==> config.mk <==
export PLATFORM = ihp-sg13g2
export DESIGN_NAME = sram_port_arbiter
export DESIGN_NICKNAME = d
export VERILOG_FILES = /design/src/rtl/sram_port_arbiter.sv
export SDC_FILE = /design/constraint.sdc
export NUM_CORES = 1
export LEC_CHECK = 0
export BUFFER_PORTS_ARGS = -buffer_cell sg13g2_buf_2
export CAP_MARGIN = 20
export CORE_MARGIN = 35
export CORE_UTILIZATION = 30
export CTS_CLUSTER_DIAMETER = 150
export DETAILED_ROUTE_END_ITERATION = 16
export PLACE_DENSITY_LB_ADDON = 0.25
export SYNTH_ARGS = -nofsm -noshare
export SYNTH_HDL_FRONTEND = slang
export SYNTH_SLANG_ARGS = --single-unit
==> constraint.sdc <==
create_clock -name clk -period 0.9 [get_ports clk]
set_input_delay 0.18 -clock clk [delete_from_list [all_inputs] [get_ports clk]]
set_output_delay 0.18 -clock clk [all_outputs]
set_load 0.1 [all_outputs]
==> src/rtl/sram_port_arbiter.sv <==
// sram_port_arbiter
// Shares one single-port synchronous SRAM (1-cycle read latency) between the
// instruction-fetch port and the data-memory port. The data port has
// priority; an instruction request denied MAX_WAIT consecutive cycles is
// force-granted for one cycle. Read responses are steered back to the port
// that issued the read, one cycle after its grant.
//
// Ports:
//   clk, resetn                     clock, asynchronous active-low reset
//   inst_req/we/addr/wdata          instruction-port request (held until ready)
//   inst_ready/rvalid/rdata         instruction-port grant and read response
//   data_req/we/addr/wdata          data-port request (held until ready)
//   data_ready/rvalid/rdata         data-port grant and read response
//   mem_en/we/addr/wdata            SRAM command, driven from the granted port
//   mem_rdata                       SRAM read data, valid one cycle after a read
//
// Optional build macro ARB_PERF_EN adds perf_conflict_cnt (cycles with both
// ports requesting) and perf_force_cnt (starvation-forced instruction grants).
module sram_port_arbiter #(
  parameter int ADDR_W   = 32,
  parameter int DATA_W   = 32,
  parameter int MAX_WAIT = 4
) (
  input  logic                clk,
  input  logic                resetn,
  input  logic                inst_req,
  input  logic [DATA_W/8-1:0] inst_we,
  input  logic [ADDR_W-1:0]   inst_addr,
  input  logic [DATA_W-1:0]   inst_wdata,
  output logic                inst_ready,
  output logic                inst_rvalid,
  output logic [DATA_W-1:0]   inst_rdata,
  input  logic                data_req,
  input  logic [DATA_W/8-1:0] data_we,
  input  logic [ADDR_W-1:0]   data_addr,
  input  logic [DATA_W-1:0]   data_wdata,
  output logic                data_ready,
  output logic                data_rvalid,
  output logic [DATA_W-1:0]   data_rdata,
  output logic                mem_en,
  output logic [DATA_W/8-1:0] mem_we,
  output logic [ADDR_W-1:0]   mem_addr,
  output logic [DATA_W-1:0]   mem_wdata,
  input  logic [DATA_W-1:0]   mem_rdata
`ifdef ARB_PERF_EN
  ,
  output logic [31:0]         perf_conflict_cnt,
  output logic [31:0]         perf_force_cnt
`endif
);

  localparam logic [3:0] WAIT_LIMIT = 4'(MAX_WAIT);

  typedef enum logic [1:0] {
    OWN_NONE = 2'd0,
    OWN_INST = 2'd1,
    OWN_DATA = 2'd2
  } own_t;

  own_t       resp_own_p1;
  own_t       resp_own_nxt;
  logic [3:0] wait_cnt;
  logic [3:0] wait_cnt_nxt;
  logic       force_inst;
  logic       grant_inst;
  logic       grant_data;

  // Grants are gated by resetn so every output is quiet while in reset.
  always_comb begin
    force_inst = inst_req && (wait_cnt == WAIT_LIMIT);
    grant_inst = resetn && inst_req && (!data_req || force_inst);
    grant_data = resetn && data_req && !grant_inst;
  end

  always_comb begin
    mem_we    = '0;
    mem_addr  = '0;
    mem_wdata = '0;
    if (grant_inst) begin
      mem_we    = inst_we;
      mem_addr  = inst_addr;
      mem_wdata = inst_wdata;
    end else if (grant_data) begin
      mem_we    = data_we;
      mem_addr  = data_addr;
      mem_wdata = data_wdata;
    end
  end

  assign mem_en     = grant_inst || grant_data;
  assign inst_ready = grant_inst;
  assign data_ready = grant_data;

  // Only reads produce a response; writes leave the response slot empty.
  always_comb begin
    resp_own_nxt = OWN_NONE;
    if (grant_inst && (inst_we == '0)) begin
      resp_own_nxt = OWN_INST;
    end else if (grant_data && (data_we == '0)) begin
      resp_own_nxt = OWN_DATA;
    end
  end

  // Denial streak of a pending instruction request, saturating at the limit.
  always_comb begin
    wait_cnt_nxt = wait_cnt;
    if (!inst_req || grant_inst) begin
      wait_cnt_nxt = '0;
    end else if (wait_cnt != WAIT_LIMIT) begin
      wait_cnt_nxt = wait_cnt + 4'd1;
    end
  end

  // Stage p0 -> p1: grant decision registered as response owner.
  always_ff @(posedge clk or negedge resetn) begin
    if (!resetn) begin
      resp_own_p1 <= OWN_NONE;
      wait_cnt    <= '0;
    end else begin
      resp_own_p1 <= resp_own_nxt;
      wait_cnt    <= wait_cnt_nxt;
    end
  end

  assign inst_rvalid = (resp_own_p1 == OWN_INST);
  assign data_rvalid = (resp_own_p1 == OWN_DATA);
  assign inst_rdata  = inst_rvalid ? mem_rdata : '0;
  assign data_rdata  = data_rvalid ? mem_rdata : '0;

`ifdef ARB_PERF_EN
  always_ff @(posedge clk or negedge resetn) begin
    if (!resetn) begin
      perf_conflict_cnt <= '0;
      perf_force_cnt    <= '0;
    end else begin
      if (inst_req && data_req) begin
        perf_conflict_cnt <= perf_conflict_cnt + 32'd1;
      end
      if (grant_inst && force_inst) begin
        perf_force_cnt <= perf_force_cnt + 32'd1;
      end
    end
  end
`endif

endmodule

==> results.md, run 1 <==
* Mux contribution to synthesized area at 0
* I/O Buffers at between 300 and 400
* Die height at 179 microns
* Yosys reg bits at 6
* Mapped Area at around 0.0036 sq mm
* Tool error: [ERROR DPL-0038] Utilization greater than 100%, impossible to legalize
* Post-synthesis compound-gate area fraction at 0.181
* Xor/xnor share of the synthesized area at 0.0122
* Avg Cell Area, Syn at 10.2 sq um
* Failing step: 3_5_place_dp
* # IOs at 309
* Initial core utilization at 0.310
* Status: stopped before the end
* Yosys cell types at 25
* Register area share after synthesis at 0.0823
* Yosys top cell by area: nand3_1
* Cells after synthesis at 350
* Num rows at 28
* GP Congestion at approximately 0.64
* Dominant cells by area after synthesis: nand3_1, a21oi_1, and2_1, dfrbpq_1, buf_8
* Die X at 179 microns
* Top cell type's share of synthesized area at 0.348
* Main combinational cell family by area after synthesis: simple AND/OR/NAND/NOR gates
* Syn nets at 522
* Simple-Gate Fraction of Synth Area at 0.564
* Ys Warns at 1
cells in the mapped netlist (all sizes together):
cell type and number:
nand3 137, a21oi 68, and2 64, buf 47
dfrbpq 6, nor2 6, inv 3, nand2 2
nor2b 2, nor4 2, o21ai 2, or4 2
xor2 2, a21o 1, and3 1, and4 1
nand2b 1, nor3 1, or2 1, xnor2 1
metrics by stage:
step / area (sq um) / worst slack (ns) / TNS (ns)
2_1_floorplan: 4210 / -0.357 / -25.02
3_3_place_gp: 12300 / -0.320 / -21.88
kinds of logic after synthesis:
family          count (synthesis)
compound gates                 71
xor+xnor                        3
buf+inv                        50
flops                           6
simple gates                  220
==> run 2, diff against run 1 <==
--- a/config.mk
+++ b/config.mk
@@ -8,10 +8,9 @@
 export BUFFER_PORTS_ARGS = -buffer_cell sg13g2_buf_2
 export CAP_MARGIN = 20
 export CORE_MARGIN = 35
-export CORE_UTILIZATION = 30
-export CTS_CLUSTER_DIAMETER = 150
+export CORE_UTILIZATION = 20
 export DETAILED_ROUTE_END_ITERATION = 16
-export PLACE_DENSITY_LB_ADDON = 0.25
+export PLACE_DENSITY_LB_ADDON = 0.15
 export SYNTH_ARGS = -nofsm -noshare
 export SYNTH_HDL_FRONTEND = slang
 export SYNTH_SLANG_ARGS = --single-unit
==> constraint.sdc (replaced) <==
create_clock -name clk -period 1.2 [get_ports clk]
set_input_delay 0.24 -clock clk [delete_from_list [all_inputs] [get_ports clk]]
set_output_delay 0.24 -clock clk [all_outputs]
set_load 0.1 [all_outputs]
==> results.md, run 2 <==
* Status: complete, but fails checks (was stopped before the end)
* Failing checks: negative setup slack
* H-tree lvl count at 1
* Avg Cell Area, Syn at 10.2 sq um (unchanged)
* Die area at 0.0415 sq mm
* Post-CTS Hold Buffers at 0
* Via-to-Cell Ratio at 5.45
* TritonCTS Sinks at 6
* Overall global routing resource usage at 0.0943
* Cells after synthesis at 350 (unchanged)
* Routed Antenna Nets at 0
* # IOs at 309 (unchanged)
* Top cell type's share of synthesized area at 0.348 (unchanged)
* Leakage at 522 nW
* Die X at 204 microns (was 179 microns)
* First-pass GRT wire length at approximately 41000 microns
* Cts bufs inserted at 3
* GP Congestion at 0.624 (was 0.640)
* Placed cell areas at 0.0124 sq mm
* Max reg flops at 4
* Simple-Gate Fraction of Synth Area at 0.564 (unchanged)
* RSZ-0062 raised after global routing: true
* Layout cell share with drive strength beyond 1 at 0.708
* Final Non-Filler Cells at 734
* Sequential cell area at ~300 sq um
* Xor/xnor share of the synthesized area at 0.0122 (unchanged)
* Largest reg by FF count: wait_cnt
* Most frequent cells in the layout: buf_2, buf_16, nand3_1
* Core area at 0.0171 sq mm
* CP max FO at 8
* Yosys cell types at 25 (unchanged)
* Internal power at 0.00126 W
* Yosys top cell by area: nand3_1 (unchanged)
* Initial antenna violation count at 0
* Worst-path clk slew at 0.03 ns
* Max clock buf depth at 2
* Syn nets at 522 (unchanged)
* Slew margin rel. at 0.923
* Most common cell in the synthesized netlist: nand3_1 (unchanged)
* Ys Warns at 1 (unchanged)
* Sw Share at 0.437
* Yosys reg bits at 6 (unchanged)
* Largest regs: wait_cnt: 4 flops, resp_own_p1: 2 flops
* Combinational Power Share at 0.804
* Layout Skew at 0.00409 ns
* Fin crit share at 1.30
* TritonRoute pass-1 iters at 4
* Leading cell type in the layout, fill and taps excluded: buf_2
* Worst Path Arrival at roughly 1.3 ns
* Mapped Area at 0.00357 sq mm (unchanged)
* Pin count of the biggest net entering global routing at 9
* Via count at 4000
* Maximum VDD drop at approximately 3.8 mV
* Post-route minimum period at 1.56 ns
* Prevailing post-synth register cell: dfrbpq_1 (unchanged)
* I/O Buffers at 308 (unchanged)
* Dominant cells by area after synthesis: nand3_1, a21oi_1, and2_1, dfrbpq_1, buf_8 (unchanged)
* Min-delay worst type: in2reg
* Num rows at 34 (was 28)
* Register area share after synthesis at 0.0823 (unchanged)
* Tap Cells at 0
* GR Overflow Total at 0
* TritonCTS clock tree: built
* Slew Limit Fails at 0
* Max-fanout violation count at 0
* Vias in the first global route at just over 4000
* Main combinational cell family by area after synthesis: simple AND/OR/NAND/NOR gates (unchanged)
* Avg WL per Cell at 43.0 microns
* Cell Pwr Density at 170 mW/mm^2
* Placed cells at ~710
* Top cells by count, synth: nand3_1, a21oi_1, and2_1 (unchanged)
* Multi-input gate area at 0.00319 sq mm
* Clk root buf: buf_4
* Initial DRC count at roughly 250
* Finish-stage setup viols at 90
* NetSw at 0.000977 W
* Fillcell total at 663
* WS Path Type: reg2out
* Area grow syn2layout at 267%
* Cell area after layout at 0.0131 sq mm
* Clk pwr share at 0.070
* Worst setup margin at -0.356 ns
* Mux contribution to synthesized area at 0 (unchanged)
* DRC viols at 0
* Final Net Count at between 900 and 1000
* N_diodes at 0
* Die height at 204 microns (was 179 microns)
* Reg power frac at 0.127
* Clock latency on the worst-skew pair at 0.16 ns
* Required time of the critical path at 0.96 ns
* Post-synthesis compound-gate area fraction at 0.181 (unchanged)
* Worst Setup End Kind: primary output
* Achievable frequency at roughly 640 MHz
* Max cap viols at 0
* Worst-margin pin slew at 0.194 ns
* Initial core utilization at 0.208 (was 0.310)
* Final Hold Violating Endpoints at 0
* Worst setup SP type: flip-flop
* Final WL at between 30000 and 40000 microns
* Hpwl dp at 28300 microns
[run 2: routing by layer]
metal,vias to the layer above,GRT usage,wire (microns)
Metal4,0,0.00114,793
Metal5,-,0,0
Metal2,1909,0.250,18200
Metal1,2004,-,-
Metal3,87,0.138,12500
[run 2: path summary, 6_finish.rpt]
kind	startpoint	end	slack (ns)	cells past startpoint
worst max register to register	wait_cnt[1]	resp_own_p1[0]	0.07	8
min in group asynchronous	resetn	resp_own_p1[0]	0.58	3
worst min-delay path	inst_req	wait_cnt[0]	0.27	3
worst min register to register	wait_cnt[2]	wait_cnt[2]	0.42	3
max in group asynchronous	resetn	wait_cnt[0]	0.59	3
worst max-delay path	wait_cnt[1]	mem_wdata[3]	-0.36	7
[run 2: kinds of logic (layout without fill, tap and decap cells)]
logic type	Yosys count	in the layout
AOI/OAI and AO/OA	71	71
xor gates and xnor gates	3	3
buffers and inverters	50	434
DFF	6	6
and+or+nand+nor	220	220
[run 2: per-stage QoR]
stage	setup slack [ns]	hold slack, ns	util	setup TNS (ns)	power (W)
2_1_floorplan	-0.155	0.272	-	-9.89	0.00109
3_3_place_gp	-0.142	0.379	0.722	-7.67	0.00201
3_5_place_dp	-0.197	0.389	0.722	-10.35	0.00203
4_1_cts	-0.362	0.264	0.744	-22.18	0.00222
5_1_grt	-0.470	0.268	0.766	-31.36	0.00231
6_report	-0.356	0.270	0.766	-22.62	0.00223
[run 2: layout make-up]
| class | count | share of cell area |
|---|---|---|
| Clock buffer | 4 | 0.00387 |
| Inverter | 3 | 0.00221 |
| Sequential cell | 6 | 0.0228 |
| Multi-Input combinational cell | 294 | 0.243 |
| Timing Repair Buffer | 427 | 0.728 |
[run 2: worst max-delay path, stage by stage (launching register included)]
cell and delay, ns:
dfrbpq_2 0.18, or2_1 0.12, o21ai_1 0.16, buf_4 0.17
buf_2 0.13, nand3_1 0.13, a21oi_2 0.13, buf_16 0.12
[run 2: what timing repair did]
action | in CTS | in global routing
pin swaps | 43 | 50
hold endpoints to repair | 0 | 0
setup endpoints to repair | 125 | 126
gates resized for setup | 42 | 58
setup buffers | 12 | 8
[run 2: power by group through the flow]
stage	Combinational, W	Sequential (W)	Clock, W
floorplan	0.000799	0.000288	0
global placement	0.00172	0.000285	0
detailed placement	0.00175	0.000285	0
CTS	0.00178	0.000283	0.000155
global route	0.00186	0.000283	0.000164
finish	0.00180	0.000283	0.000156
Power figures use the tool's default switching activity.
==> run 3, diff against run 2 <==
==> constraint.sdc (replaced) <==
create_clock -name clk -period 1.2 [get_ports clk]
set_input_delay 0.06 -clock clk [delete_from_list [all_inputs] [get_ports clk]]
set_output_delay 0.06 -clock clk [all_outputs]
set_load 0.1 [all_outputs]
==> results.md, run 3 (synthesis gave the netlist of run 2 again) <==
* Status: complete, but fails checks (unchanged)
* Failing checks: negative setup slack (unchanged)
* Clk root buf: buf_4 (unchanged)
* TritonCTS clock tree: built (unchanged)
* Fin util at 0.565 (was 0.766)
* Routed Antenna Nets at 0 (unchanged)
* Via count at 3696 (was 4000)
* Avg WL per Cell at 38.4 microns (was 43.0 microns)
* DRC viols at 0 (unchanged)
* Post-route minimum period at 1.33 ns (was 1.56 ns)
* Final WL at 26700 microns (was 31500 microns)
* Achievable frequency at 752 MHz (was 643 MHz)
* Cts bufs inserted at 3 (unchanged)
* Vias in the first global route at 3805 (was 4066)
* Metal3 Resource Use GR at 0.140 (was 0.138)
* Leakage at 609 nW (was 522 nW)
* Worst Path Arrival at 1.27 ns (was 1.32 ns)
* DR WL Metal3 at 12800 microns (was 12500 microns)
* Layout Skew at 0.000108 ns (was 0.00409 ns)
* Max cap viols at 0 (unchanged)
* RR Startpoint: wait_cnt[1] (unchanged)
* Worst setup SP type: flip-flop (unchanged)
* Tap Cells at 0 (unchanged)
* Slew margin rel. at 0.899 (was 0.923)
* I/O Buffers at 308 (unchanged)
* Cell Pwr Density at 215 mW/mm^2 (was 170 mW/mm^2)
* Fin crit share at 1.11 (was 1.30)
* WHS Path Cells at 3 (unchanged)
* # IOs at 309 (unchanged)
* Worst Hold End: resp_own_p1[1] (was wait_cnt[0])
* Metal2 WL at 13700 microns (was 18200 microns)
* Initial core utilization at 0.208 (unchanged)
* Final Net Count at 869 (was 907)
* RSZ-0062 raised after global routing: true (unchanged)
* Max clock buf depth at 2 (unchanged)
* R2R cell count at 7 (was 8)
* Placed cells at 684 (was 711)
* Overall global routing resource usage at 0.0807 (was 0.0943)
* Worst Setup End Kind: primary output (unchanged)
* Area grow syn2layout at 171% (was 267%)
* First-pass GRT wire length at 35700 microns (was 40800 microns)
* GP Congestion at 0.640 (was 0.624)
* Max reg flops at 4 (unchanged)
* Die height at 204 microns (unchanged)
* TritonRoute pass-1 iters at 4 (unchanged)
* Max-fanout violation count at 0 (unchanged)
* Slew Limit Fails at 0 (unchanged)
* H-tree lvl count at 1 (unchanged)
* Final Hold Violating Endpoints at 0 (unchanged)
* Pin count of the biggest net entering global routing at 9 (unchanged)
* Routed Metal4 length at 179 microns (was 793 microns)
* Gr busiest metal: Metal2 (unchanged)
* Layout cell share with drive strength beyond 1 at 0.606 (was 0.708)
* Worst setup margin at -0.129 ns (was -0.356 ns)
* WS Path Type: reg2out (unchanged)
* GR Overflow Total at 0 (unchanged)
* N_diodes at 0 (unchanged)
* Critical path launch point: wait_cnt[1] (unchanged)
* Maximum VDD drop at 3.46 mV (was 3.79 mV)
* Min-delay worst type: in2reg (unchanged)
* Clock latency on the worst-skew pair at 0.16 ns (about the same)
* Hpwl dp at 24400 microns (was 28300 microns)
* Via-to-Cell Ratio at 5.32 (was 5.45)
* Finish-stage setup viols at 70 (was 90)
* TritonCTS Sinks at 6 (unchanged)
* Num rows at 34 (unchanged)
* Die area at 0.0415 sq mm (unchanged)
* Largest reg by FF count: wait_cnt (unchanged)
* Initial antenna violation count at 0 (unchanged)
* Required time of the critical path at 1.14 ns (was 0.96 ns)
* Initial DRC count at 260 (was 248)
* CP max FO at 8 (unchanged)
* Worst-margin pin slew at 0.253 ns (was 0.194 ns)
* Die X at 204 microns (unchanged)
* GR Util Metal2 at 0.187 (was 0.250)
* Hold Startpoint: data_we[0] (was inst_req)
* Flop2flop setup slack at 0.05 ns (was 0.07 ns)
* Final Non-Filler Cells at 695 (was 734)
* Leading cell type in the layout, fill and taps excluded: buf_2 (unchanged)
* Largest regs: wait_cnt: 4 flops, resp_own_p1: 2 flops (unchanged)
* Worst-path clk slew at 0.03 ns (about the same)
* Grt Metal4 use at 0 (was 0.00114)
* Core area at 0.0171 sq mm (unchanged)
* R2r endpoint: resp_own_p1[0] (unchanged)
* Most frequent cells in the layout: buf_2, nand3_1, buf_16 (was buf_2, buf_16, nand3_1)
[run 3: worst max path at each step]
stage,end,slack [ns],cells after the start
after floorplan,data_rdata[10],-0.09,4
after global placement,mem_wdata[22],-0.009,7
after detailed placement,mem_wdata[20],-0.05,7
after CTS,mem_addr[23],-0.11,7
after global routing,mem_wdata[0],-0.21,7
final,mem_wdata[21],-0.13,7
[run 3: power breakdown]
group	total [W]	switching [W]	internal [W]
registers	0.000281	0.00000211	0.000279
logic	0.00165	0.000885	0.000770
clock network	0.000143	0.0000519	0.0000911
total	0.00208	0.000939	0.00114
[run 3: per-stage QoR]
stage                     total power [W]  cell area [sq um]  setup WS (ns)  setup TNS (ns)  hold WS [ns]
after global placement            0.00189               9330       -0.00932         -0.0419         0.277
after CTS                         0.00208               9580         -0.115           -6.37         0.105
after floorplan                   0.00105               3950        -0.0874           -1.57         0.157
after detailed placement          0.00190               9330        -0.0465          -0.199         0.275
after global routing              0.00216               9690         -0.209          -12.51         0.108
final                             0.00208               9690         -0.129           -7.14         0.111
[run 3: worst max-delay path, cell delays in order, from the launching register on]
cell and delay, ns:
dfrbpq_1 0.18, or2_1 0.12, o21ai_1 0.17, buf_4 0.19, buf_8 0.10, nand3_1 0.10
a21oi_2 0.13, buf_16 0.12
[run 3: area by class of cell]
class / instances / area, sq um
inverters: 3 / 18.1
fillers: 948 / 7460
clock buffers: 3 / 43.5
flip-flops and latches: 6 / 294
multi-input cells: 294 / 3090
repair buffers: 389 / 6240
[run 3: what timing repair did]
action | CTS | global route
hold buffers | 0 | 0
endpoints found under the setup margin | 92 | 99
hold endpoints to repair | 0 | 0
pin swaps | 117 | 13
resized for setup | 33 | 16
setup buffers | 5 | 3
[run 3: metal layers]
layer | share of wire | vias to the layer above
Metal5 | 0.00045 | -
Metal3 | 0.48 | 50
Metal1 | - | 1926
Metal2 | 0.51 | 1715
Metal4 | 0.0067 | 5
